**config.mk**
```make
export PLATFORM = asap7
export DESIGN_NAME = note_display_ctrl
export DESIGN_NICKNAME = d
export VERILOG_FILES = /design/src/rtl/note_display_ctrl.sv
export SDC_FILE = /design/constraint.sdc
export NUM_CORES = 1
export LEC_CHECK = 0
export ABC_AREA = 1
export BUFFER_PORTS_ARGS = -buffer_cell BUFx3_ASAP7_75t_R
export CAP_MARGIN = 30
export CORE_MARGIN = 0.75
export CORE_UTILIZATION = 55
export CORNER = WC
export DETAILED_ROUTE_END_ITERATION = 6
export PLACE_DENSITY = 0.87
export SYNTH_ARGS = -nofsm -noshare
export SYNTH_HDL_FRONTEND = slang
export SYNTH_SLANG_ARGS = --single-unit
```
**constraint.sdc**
```tcl
# times in ps, capacitances in fF
create_clock -name vga_clk -period 920 [get_ports vga_clk]
set_input_delay 46 -clock vga_clk [delete_from_list [all_inputs] [get_ports vga_clk]]
set_output_delay 46 -clock vga_clk [all_outputs]
set_load 0.5 [all_outputs]
```
**src/rtl/note_display_ctrl.sv**
```systemverilog
// Note-highlight controller: collects keyboard or auto-play note requests during a
// video frame and lights each requested note for HOLD_FRAMES frame updates.
module note_display_ctrl #(
    parameter int HOLD_FRAMES = 6,
    parameter int CNT_W       = 4
) (
    input  logic       vga_clk,
    input  logic       rst,
    input  logic       vsync,
    input  logic       mode,
    input  logic [7:0] key_note,
    input  logic [7:0] play_note,
    input  logic       play_valid,
    output logic [7:0] note,
    output logic [2:0] lit_cnt,
    output logic       frame_tick
);

    localparam int              NOTES    = 7;
    localparam logic [CNT_W-1:0] CNT_ZERO = {CNT_W{1'b0}};
    localparam logic [CNT_W-1:0] CNT_ONE  = {{(CNT_W-1){1'b0}}, 1'b1};
    localparam logic [CNT_W-1:0] CNT_HOLD = CNT_W'(HOLD_FRAMES);

    // Number of set bits in a 7-bit note vector; the result never exceeds 7.
    function automatic logic [2:0] popcount7(input logic [6:0] v);
        logic [2:0] s;
        s = 3'd0;
        for (int i = 0; i < NOTES; i++) begin
            s = s + {2'b00, v[i]};
        end
        return s;
    endfunction

    logic                vs_d_r;
    logic                mode_d_r;
    logic                armed_r;
    logic [6:0]          pending_r;
    logic [CNT_W-1:0]    cnt_r     [NOTES];
    logic [CNT_W-1:0]    cnt_nxt_s [NOTES];
    logic                tick_s;
    logic                mode_chg_s;
    logic [6:0]          req_s;
    logic [6:0]          eff_s;
    logic [6:0]          pending_nxt_s;
    logic [6:0]          note_nxt_s;
    logic                unused_bits_s;

    // armed_r suppresses a tick in the first cycle after reset, when vs_d_r is forced high.
    assign tick_s        = armed_r & vs_d_r & ~vsync;
    assign mode_chg_s    = (mode != mode_d_r);
    assign eff_s         = pending_r | req_s;
    assign unused_bits_s = key_note[7] ^ play_note[7];

    // Select the request source; a mode change discards whatever arrives in that cycle.
    always_comb begin
        req_s = 7'd0;
        if (mode_chg_s) begin
            req_s = 7'd0;
        end else if (mode == 1'b0) begin
            req_s = key_note[6:0];
        end else if (play_valid) begin
            req_s = play_note[6:0];
        end else begin
            req_s = 7'd0;
        end
    end

    // Pending requests accumulate within a frame and are consumed by the tick.
    always_comb begin
        pending_nxt_s = pending_r;
        if (mode_chg_s) begin
            pending_nxt_s = 7'd0;
        end else if (tick_s) begin
            pending_nxt_s = 7'd0;
        end else begin
            pending_nxt_s = pending_r | req_s;
        end
    end

    // Per-note hold counters: reload on request, otherwise count down once per frame.
    always_comb begin
        for (int i = 0; i < NOTES; i++) begin
            cnt_nxt_s[i] = cnt_r[i];
            if (mode_chg_s) begin
                cnt_nxt_s[i] = CNT_ZERO;
            end else if (tick_s) begin
                if (eff_s[i]) begin
                    cnt_nxt_s[i] = CNT_HOLD;
                end else if (cnt_r[i] != CNT_ZERO) begin
                    cnt_nxt_s[i] = cnt_r[i] - CNT_ONE;
                end else begin
                    cnt_nxt_s[i] = CNT_ZERO;
                end
            end else begin
                cnt_nxt_s[i] = cnt_r[i];
            end
            note_nxt_s[i] = (cnt_nxt_s[i] != CNT_ZERO);
        end
    end

    // Edge detect, mode tracking and request/counter state.
    always_ff @(posedge vga_clk) begin
        if (rst) begin
            vs_d_r    <= 1'b1;
            mode_d_r  <= mode;
            armed_r   <= 1'b0;
            pending_r <= 7'd0;
            for (int i = 0; i < NOTES; i++) begin
                cnt_r[i] <= CNT_ZERO;
            end
        end else begin
            vs_d_r    <= vsync;
            mode_d_r  <= mode;
            armed_r   <= 1'b1;
            pending_r <= pending_nxt_s;
            for (int i = 0; i < NOTES; i++) begin
                cnt_r[i] <= cnt_nxt_s[i];
            end
        end
    end

    // Display outputs only move on a tick, so the picture never changes mid-frame.
    always_ff @(posedge vga_clk) begin
        if (rst) begin
            note       <= 8'h00;
            lit_cnt    <= 3'd0;
            frame_tick <= 1'b0;
        end else begin
            frame_tick <= tick_s;
            if (tick_s) begin
                note    <= {1'b0, note_nxt_s};
                lit_cnt <= popcount7(note_nxt_s);
            end else begin
                note    <= note;
                lit_cnt <= lit_cnt;
            end
        end
    end

endmodule

```
==> impl_metrics.py, run 1 <==
metrics = {
    "grt": {
        "grt_pass1_vias": 2881,
        "grt_util_all_layers_pct": 8.35,
        "grt_max_degree": 37,
        "grt_pass1_wl_um": 1230,
        "grt_overflow": 0,
    },
    "timing": {
        "fin_skew_ps": 8.88,
        "slew_headroom_pct": 29.4,
        "fin_setup_tns_ps": 0,
        "tightest_slew_ps": 226,
        "fmaxAchievable_mhz": 1200,
        "finalSetupViolations": 0,
        "layout_min_cycle_time_ps": 832,
        "whs_ps": 16.3,
        "period_share_pct": 90.4,
        "finalHoldViolations": 0,
        "rsz0062_at_grt": "false",
        "slew_viol_final": 0,
    },
    "synth": {
        "yosys.area.top_type": "DFFHQNx1",
        "syn_avg_cell_area_um2": 0.122,
        "synthSimpleGateAreaFrac_pct": 33.9,
        "synth.top_cell.area_share_pct": 30.8,
        "synthesis.area_um2": 46.4,
        "synth_top_flop_cell": "DFFHQNx1",
        "async_reset_ff_share_pct": 0,
        "netlist_top_cells_area": "DFFHQNx1 (31%), NOR2x1 (12%), AOI21x1 (10%), OAI21x1 (7.5%), INVx1 (5.2%)",
        "synth_fa_ha_area_share_pct": 1.76,
        "synthXorXnorAreaFrac_pct": 2.42,
        "synth_cells": 381,
        "synth_comb_area_leader": "simple AND/OR/NAND/NOR gates",
        "synth_compound_area_share_pct": 22.3,
        "synth_seq_area_share_pct": 30.8,
        "ys_seq_elements": 49,
        "synth.distinct_cells": 24,
        "syn_nets": 406,
        "synth_warnings": 1,
    },
    "routing": {
        "drt_wl_total_um": 724,
        "drc": 0,
        "dr.pass1.iters": 3,
        "drt-initial-drc-count": 34,
        "vias": 2947,
        "ant_nets": 0,
        "wl_per_cell_um": 1.52,
        "viasPerCell": 6.18,
    },
    "floorplanning": {
        "die_w_um": 10.7,
        "initial_core_util_pct": 57.0,
        "fp.dieH_um": 10.7,
        "core_um2": 81.3,
        "design.die.area_um2": 114,
        "num_io_pins": 33,
        "core.rowCount": 33,
    },
    "cts": {
        "postCtsSetupRepairBufs": 0,
        "cts-buffers-inserted": 5,
        "cts_root_buffer": "BUFx2",
        "insertion_delay_ps": 83,
        "cts_buffer_depth": 2,
        "cts_tree": "built",
        "cts_sinks": 49,
        "clk_pin_slew_ps": 63,
        "ctsResizeCount": 0,
        "cts_htree_levels": 2,
    },
    "worst_setup_path": {
        "cp_max_fo": 13,
        "path_delay_family": "adder cells",
        "cp-start-kind": "flip-flop",
        "slowest_delay_ps": 122,
        "worst_setup_path_end_kind": "flip-flop",
        "crit_type": "reg -> reg",
        "crit_chain": "INVx2 -> NOR2x2 -> NOR2x2 -> BUFx2 -> NOR2x1 -> OAI21x1 -> NAND2x1 -> NOR2x1 -> INVx1 -> FAx1 -> INVx1 -> FAx1 -> INVx1 -> FAx1 -> INVx1 -> FAx1 -> AOI21x1",
        "required_ps": 980,
        "slowest_stage": "DFFHQNx1",
        "cp_data_arrival_time_ps": 892,
        "critical_path_buf_inv_count": 6,
    },
    "cells_and_area": {
        "mostFrequentLayoutCell": "NOR2x1",
        "syn_to_final_growth_pct": 9.25,
        "final_layout_size_suffix_gt1_share_pct": 20.2,
        "n_antenna_cell": 0,
        "layout.cells.most_common_list": "NOR2x1 (65), INVx1 (55), DFFHQNx1 (49)",
        "nets": 436,
    },
    "place": {
        "place_congestion": 0.531,
        "place_hpwl_um": 558,
        "io_buffers": 29,
    },
    "power_and_ir_drop": {
        "power_density_nw_per_um2": 1880,
        "ir_drop_uv": 566,
        "p_leak_nw": 626,
    },
    "run_status": {
        "status": "completed",
    },
    "worst_hold_path": {
        "hold_path.class": "in -> reg",
    },
    "job": {
        "maxCapViolations": 0,
    },
}
## Yosys cell counts, types with 4 or more instances
library cell / number
NOR2x1: 65
DFFHQNx1: 49
OAI21x1: 30
NOR2x2: 4
XOR2x2: 7
FAx1: 4
AOI211x1: 5
AND2x2: 20
INVx2: 5
AO21x1: 15
AOI21x1: 40
AND3x1: 12
NAND3x1: 15
BUFx2: 9
INVx1: 55
NAND2x1: 25
NOR3x1: 7
AND4x1: 5
## final cells by class
cell class	count	area [um^2]
Inverter	61	2.77
Timing Repair Buffer	36	3.05
Multi-Input combinational cell	257	28.0
Sequential cell	49	14.3
Tie cell	1	0.0437
Clock buffer	7	0.554
Fill cell	429	30.7
Tap cell	66	1.92
## timing repair
action,CTS,global route
setup endpoints to repair,0,0
hold endpoints to repair,1,1
hold buffers,2,1
## logic make-up (layout without fill, tap and decap cells)
group,after synthesis,after routing
simple gates,156,156
compound gates,90,90
buf+inv,74,104
flops,49,49
xor+xnor,7,7
fa+ha+maj,4,4
other cells,1,1
## power breakdown
part	internal [mW]	switching, mW	total [mW]	leakage, nW
clock network	0.00673	0.0143	0.0210	7.54
registers	0.0510	0.00113	0.0523	128
logic	0.00823	0.0134	0.0221	490
total	0.0660	0.0288	0.0955	626
## layer usage
metal / up-vias / global-route usage [%] / routed length [um]
M7: - / 0 / 0
M6: 0 / 0 / 0
M5: 0 / 1.47 / 9
M4: 13 / 2.85 / 60
M3: 111 / 17.3 / 366
M2: 1567 / 18.8 / 288
M1: 1256 / - / -
## metrics by stage
stage / power, mW / worst slack [ps] / std cells / utilization (%) / area (um^2)
CTS: 0.0960 / 78.9 / 476 / 62.2 / 50.6
detailed placement: 0.0765 / 92.7 / 467 / 61.3 / 49.9
finish: 0.0955 / 88.3 / 477 / 62.3 / 50.7
global placement: 0.0762 / 112 / 467 / 61.3 / 49.9
floorplan: 0.0726 / 200 / 381 / - / 46.4
global route: 0.0989 / 42.5 / 477 / 62.3 / 50.7
## final timing paths
| kind | from | endpoint | slack (ps) | cells after the start |
|---|---|---|---|---|
| max | mode_d_r$_DFF_P_ | lit_cnt[1]$_SDFFE_PP0P_ | 88 | 17 |
| min reg2reg | note[3]$_SDFFE_PP0P_ | note[3]$_SDFFE_PP0P_ | 98 | 2 |
| min | mode | mode_d_r$_DFF_P_ | 16 | 3 |
| max reg2reg | mode_d_r$_DFF_P_ | lit_cnt[1]$_SDFFE_PP0P_ | 88 | 17 |
## tightest hold or removal path: cells and delay by family
kind | cells | cell delay (ps)
buffers and inverters | 3 | 85
## flip-flops by register name (all words and copies together) (netlist names)
register,count
pending_r,7
frame_tick,1
cnt_r,28
vs_d_r,1
note,7
mode_d_r,1
armed_r,1
lit_cnt,3
Note: power is estimated with default switching activity, not from simulation.
==> run 2, diff against run 1 <==
--- a/config.mk
+++ b/config.mk
@@ -8,6 +8,7 @@
 export ABC_AREA = 1
 export BUFFER_PORTS_ARGS = -buffer_cell BUFx3_ASAP7_75t_R
 export CAP_MARGIN = 30
+export CORE_ASPECT_RATIO = 0.6
 export CORE_MARGIN = 0.75
 export CORE_UTILIZATION = 55
 export CORNER = WC
==> impl_metrics.py, run 2 (synthesis gave the netlist of run 1 again) <==
metrics = {
    "cells_and_area": {
        "nets": 435,
        "largest_register_ffs": 28,
        "final_layout_size_suffix_gt1_share_pct": 20.2,
        "top_register": "cnt_r",
        "n_antenna_cell": 0,
        "syn_to_final_growth_pct": 9.78,
        "fin_area_um2": 50.9,
        "final_util_pct": 61.3,
        "layout.cells.most_common_list": "NOR2x1 (65), INVx1 (55), DFFHQNx1 (49)",
        "largestRegisters": "cnt_r: 28 flops, note: 7 flops, pending_r: 7 flops",
        "mostFrequentLayoutCell": "NOR2x1",
    },
    "place": {
        "io_buffers": 29,
        "place_congestion": 0.566,
        "dp_slack_ps": 118,
        "postPlaceCellArea_um2": 49.5,
        "place_hpwl_um": 586,
    },
    "timing": {
        "fmaxAchievable_mhz": 1230,
        "slew_headroom_pct": 42.4,
        "fin_skew_ps": 5.79,
        "setup_slack_ps": 110,
        "slew_viol_final": 0,
        "fin_setup_tns_ps": 0,
        "period_share_pct": 88.0,
        "layout_min_cycle_time_ps": 810,
        "whs_ps": 6.76,
        "tightest_slew_ps": 184,
        "finalSetupViolations": 0,
        "rsz0062_at_grt": "false",
        "finalHoldViolations": 0,
    },
    "floorplanning": {
        "num_io_pins": 33,
        "design.die.area_um2": 115,
        "core.rowCount": 26,
        "die_w_um": 13.4,
        "fp.dieH_um": 8.61,
        "core_um2": 83.0,
        "initial_core_util_pct": 55.8,
    },
    "power_and_ir_drop": {
        "power_density_nw_per_um2": 2200,
        "p_leak_nw": 642,
        "ir_drop_uv": 837,
    },
    "worst_setup_path": {
        "reg2reg_slack_ps": 110,
        "cp_data_arrival_time_ps": 873,
        "crit-reg2reg-launch": "mode_d_r$_DFF_P_",
        "worst_setup_path_end_kind": "flip-flop",
        "required_ps": 983,
        "crit_type": "reg -> reg",
        "cp-start-kind": "flip-flop",
        "cp_max_fo": 19,
        "ff2ff_path_depth": 15,
        "reg2reg_to": "lit_cnt[1]$_SDFFE_PP0P_",
    },
    "routing": {
        "vias": 3091,
        "wl_m4_um": 66,
        "dr.pass1.iters": 3,
        "drt-m2-wl_um": 332,
        "viasPerCell": 6.68,
        "drt_wl_total_um": 775,
        "drc": 0,
        "ant_nets": 0,
        "wl_per_cell_um": 1.67,
        "route.m3.wl_um": 358,
        "drt-initial-drc-count": 76,
    },
    "cts": {
        "cts_buffer_depth": 2,
        "cts_hold_buf": 2,
        "postCtsSetupRepairBufs": 0,
        "cts_htree_levels": 2,
        "ctsResizeCount": 0,
        "cts-buffers-inserted": 5,
        "insertion_delay_ps": 86,
        "cts_tree": "built",
        "clk_pin_slew_ps": 43,
        "cts_root_buffer": "BUFx4",
        "cts_sinks": 49,
    },
    "grt": {
        "grt_max_degree": 37,
        "grt_pass1_wl_um": 1310,
        "grt_pass1_vias": 2989,
        "grt_overflow": 0,
        "grt_util_all_layers_pct": 8.89,
    },
    "worst_hold_path": {
        "holdPathStages": 3,
        "whs_endpoint": "vs_d_r$_SDFF_PP1_",
        "min_from": "vsync",
        "hold_path.class": "in -> reg",
    },
    "run_status": {
        "status": "completed",
    },
    "job": {
        "maxCapViolations": 0,
    },
}
[run 2: metrics by stage]
step | std cells | total power [mW]
after detailed placement | 453 | 0.0765
after floorplan | 381 | 0.0726
after global routing | 463 | 0.115
after CTS | 463 | 0.112
final | 463 | 0.112
after global placement | 453 | 0.0763
[run 2: where the power goes]
| part | internal (mW) | switching [mW] |
|---|---|---|
| Combinational | 0.00821 | 0.0135 |
| Clock | 0.0205 | 0.0171 |
| Sequential | 0.0510 | 0.00116 |
| Total | 0.0797 | 0.0318 |
[run 2: how the worst max path moves through the flow]
stage / startpoint / end / slack (ps)
2_1_floorplan: mode_d_r$_DFF_P_ / lit_cnt[1]$_SDFFE_PP0P_ / 200
3_3_place_gp: mode_d_r$_DFF_P_ / lit_cnt[1]$_SDFFE_PP0P_ / 124
3_5_place_dp: mode_d_r$_DFF_P_ / lit_cnt[1]$_SDFFE_PP0P_ / 118
4_1_cts: mode_d_r$_DFF_P_ / lit_cnt[1]$_SDFFE_PP0P_ / 110
5_1_grt: mode_d_r$_DFF_P_ / lit_cnt[1]$_SDFFE_PP0P_ / 72
6_report: mode_d_r$_DFF_P_ / lit_cnt[1]$_SDFFE_PP0P_ / 110
[run 2: worst max-delay path, cell delays in order (launching register included)]
cell and delay, ps:
DFFHQNx1 117, INVx2 35, NOR2x2 41, NOR2x2 97
INVx2 47, BUFx2 58, AOI21x1 35, INVx1 26
FAx1 59, INVx1 26, FAx1 58, INVx1 27
FAx1 33, INVx1 26, FAx1 74, AOI21x1 24
[run 2: final cells by class]
type                       instances  area (um^2)
fill                             425         32.1
tie                                1       0.0437
timing repair buffer              35         2.99
inverter                          61         2.77
clock buffer                       7         1.15
multi-input combinational        257         28.0
tap                               52         1.52
clock inverter                     1        0.117
sequential                        49         14.3
[run 2: metal layers]
layer	vias to the layer above	global-route usage, %	part of all wire [%]
M3	141	16.6	46
M7	-	0	0
M1	1255	-	-
M4	27	2.55	8.5
M6	0	0	0
M5	0	2.44	2.3
M2	1668	21.5	43
==> run 3, diff against run 2 <==
--- a/config.mk
+++ b/config.mk
@@ -9,11 +9,12 @@
 export BUFFER_PORTS_ARGS = -buffer_cell BUFx3_ASAP7_75t_R
 export CAP_MARGIN = 30
 export CORE_ASPECT_RATIO = 0.6
-export CORE_MARGIN = 0.75
 export CORE_UTILIZATION = 55
 export CORNER = WC
 export DETAILED_ROUTE_END_ITERATION = 6
 export PLACE_DENSITY = 0.87
+export RECOVER_POWER = 25
+export SLEW_MARGIN = 15
 export SYNTH_ARGS = -nofsm -noshare
 export SYNTH_HDL_FRONTEND = slang
 export SYNTH_SLANG_ARGS = --single-unit
==> impl_metrics.py, run 3 (synthesis gave the netlist of run 1 again) <==
metrics = {
    "floorplanning": {
        "core_um2": 83.0,
        "fp.dieH_um": 9.11,
        "initial_core_util_pct": 55.8,
        "die_w_um": 13.9,
        "core.rowCount": 26,
        "num_io_pins": 33,
        "design.die.area_um2": 126,
    },
    "routing": {
        "drt-initial-drc-count": 36,
        "viasPerCell": 6.60,
        "drc": 0,
        "wl_per_cell_um": 1.65,
        "ant_nets": 0,
        "vias": 3057,
        "drt_wl_total_um": 765,
        "dr.pass1.iters": 4,
    },
    "cts": {
        "cts_sinks": 49,
        "cts_tree": "built",
        "cts-buffers-inserted": 5,
        "cts_buffer_depth": 2,
        "postCtsSetupRepairBufs": 0,
        "cts_htree_levels": 2,
        "insertion_delay_ps": 84,
        "cts_root_buffer": "BUFx4",
        "clk_pin_slew_ps": 41,
    },
    "cells_and_area": {
        "largest_register_ffs": 28,
        "largestRegisters": "cnt_r: 28 flops, note: 7 flops, pending_r: 7 flops",
        "layout.cells.most_common_list": "NOR2x1 (65), INVx1 (55), DFFHQNx1 (49)",
        "mostFrequentLayoutCell": "NOR2x1",
        "fillerInstances": 430,
        "syn_to_final_growth_pct": 8.27,
        "fin_area_um2": 50.2,
        "n_antenna_cell": 0,
        "top_register": "cnt_r",
        "nets": 435,
        "final_layout_size_suffix_gt1_share_pct": 20.2,
    },
    "worst_setup_path": {
        "slowest_delay_ps": 115,
        "reg2reg_to": "lit_cnt[1]$_SDFFE_PP0P_",
        "ff2ff_path_depth": 15,
        "critical_path_buf_inv_count": 7,
        "worst_setup_path_end_kind": "flip-flop",
        "cp_data_arrival_time_ps": 879,
        "crit-reg2reg-launch": "mode_d_r$_DFF_P_",
        "path_delay_family": "buffers and inverters",
        "reg2reg_slack_ps": 103,
        "cp_max_fo": 19,
        "slowest_stage": "DFFHQNx1",
        "crit_chain": "INVx2 -> NOR2x2 -> NOR2x2 -> INVx2 -> BUFx2 -> AOI21x1 -> INVx1 -> FAx1 -> INVx1 -> FAx1 -> INVx1 -> FAx1 -> INVx1 -> FAx1 -> AOI21x1",
        "crit_type": "reg -> reg",
        "required_ps": 982,
        "cp-start-kind": "flip-flop",
    },
    "place": {
        "place_hpwl_um": 600,
        "place_congestion": 0.521,
        "postPlaceCellArea_um2": 49.5,
        "io_buffers": 29,
    },
    "timing": {
        "tightest_slew_ps": 264,
        "fin_setup_tns_ps": 0,
        "layout_min_cycle_time_ps": 817,
        "rsz0062_at_grt": "false",
        "period_share_pct": 88.8,
        "fmaxAchievable_mhz": 1220,
        "whs_ps": 10.1,
        "fin_skew_ps": 5.59,
        "finalSetupViolations": 0,
        "slew_headroom_pct": 17.3,
        "slew_viol_final": 0,
        "finalHoldViolations": 0,
    },
    "grt": {
        "grt_pass1_wl_um": 1280,
        "grt_pass1_vias": 2849,
        "grt_overflow": 0,
        "grt_util_all_layers_pct": 8.02,
        "grt_max_degree": 37,
    },
    "worst_hold_path": {
        "holdPathStages": 3,
        "min_from": "vsync",
        "whs_endpoint": "vs_d_r$_SDFF_PP1_",
        "hold_path.class": "in -> reg",
    },
    "power_and_ir_drop": {
        "ir_drop_uv": 777,
        "p_leak_nw": 619,
        "power_density_nw_per_um2": 1990,
    },
    "run_status": {
        "status": "completed",
    },
    "job": {
        "maxCapViolations": 0,
    },
}
-- run 3: metal layers --
metal / up-vias / global-route usage, % / wire length, um
M1: 1255 / - / -
M2: 1621 / 18.9 / 319
M3: 157 / 15.5 / 351
M4: 24 / 2.49 / 73
M5: 0 / 1.83 / 21
M6: 0 / 0 / 0
M7: - / 0 / 0
-- run 3: cell type report --
cell class              count  area [um^2]  area share [%]
clock buffers               7        0.700            1.39
clock inverters             1       0.0729           0.145
inverters                  61         2.77            5.52
multi-input cells         257         28.0            55.8
flip-flops and latches     49         14.3            28.5
well taps                  52         1.52            3.02
tie cells                   1       0.0437          0.0871
repair buffers             35         2.78            5.55
-- run 3: through the flow --
step,setup WS (ps),power (mW),std cells,util [%]
after floorplan,200,0.0726,381,-
after CTS,103,0.101,463,60.7
after global placement,120,0.0762,453,59.6
final,103,0.100,463,60.5
after global routing,61.3,0.103,463,60.5
after detailed placement,109,0.0766,453,59.6
-- run 3: how the worst max path moves through the flow --
stage          slack, ps                      end  depth (start not counted)        startpoint
3_5_place_dp         109  lit_cnt[1]$_SDFFE_PP0P_                         15  mode_d_r$_DFF_P_
4_1_cts              103  lit_cnt[1]$_SDFFE_PP0P_                         15  mode_d_r$_DFF_P_
6_report             103  lit_cnt[1]$_SDFFE_PP0P_                         15  mode_d_r$_DFF_P_
3_3_place_gp         120  lit_cnt[1]$_SDFFE_PP0P_                         15  mode_d_r$_DFF_P_
2_1_floorplan        200  lit_cnt[1]$_SDFFE_PP0P_                         17  mode_d_r$_DFF_P_
5_1_grt               61  lit_cnt[1]$_SDFFE_PP0P_                         15  mode_d_r$_DFF_P_
-- run 3: worst register-to-register path, stage by stage (launching register included) --
cell	delay [ps]
DFFHQNx1	115
INVx2	35
NOR2x2	41
NOR2x2	95
INVx2	48
BUFx2	57
AOI21x1	38
INVx1	28
FAx1	60
INVx1	27
FAx1	58
INVx1	28
FAx1	35
INVx1	27
FAx1	78
AOI21x1	24
-- run 3: where the power goes --
group | switching (mW) | total (mW) | internal [mW]
clock | 0.0154 | 0.0259 | 0.0104
sequential | 0.00113 | 0.0523 | 0.0510
combinational | 0.0135 | 0.0219 | 0.00795
-- run 3: what timing repair did --
| action | in CTS | in global routing |
|---|---|---|
| hold buffers | 2 | 0 |
| gates resized for setup | 0 | 0 |
| endpoints found under the hold margin | 1 | 0 |
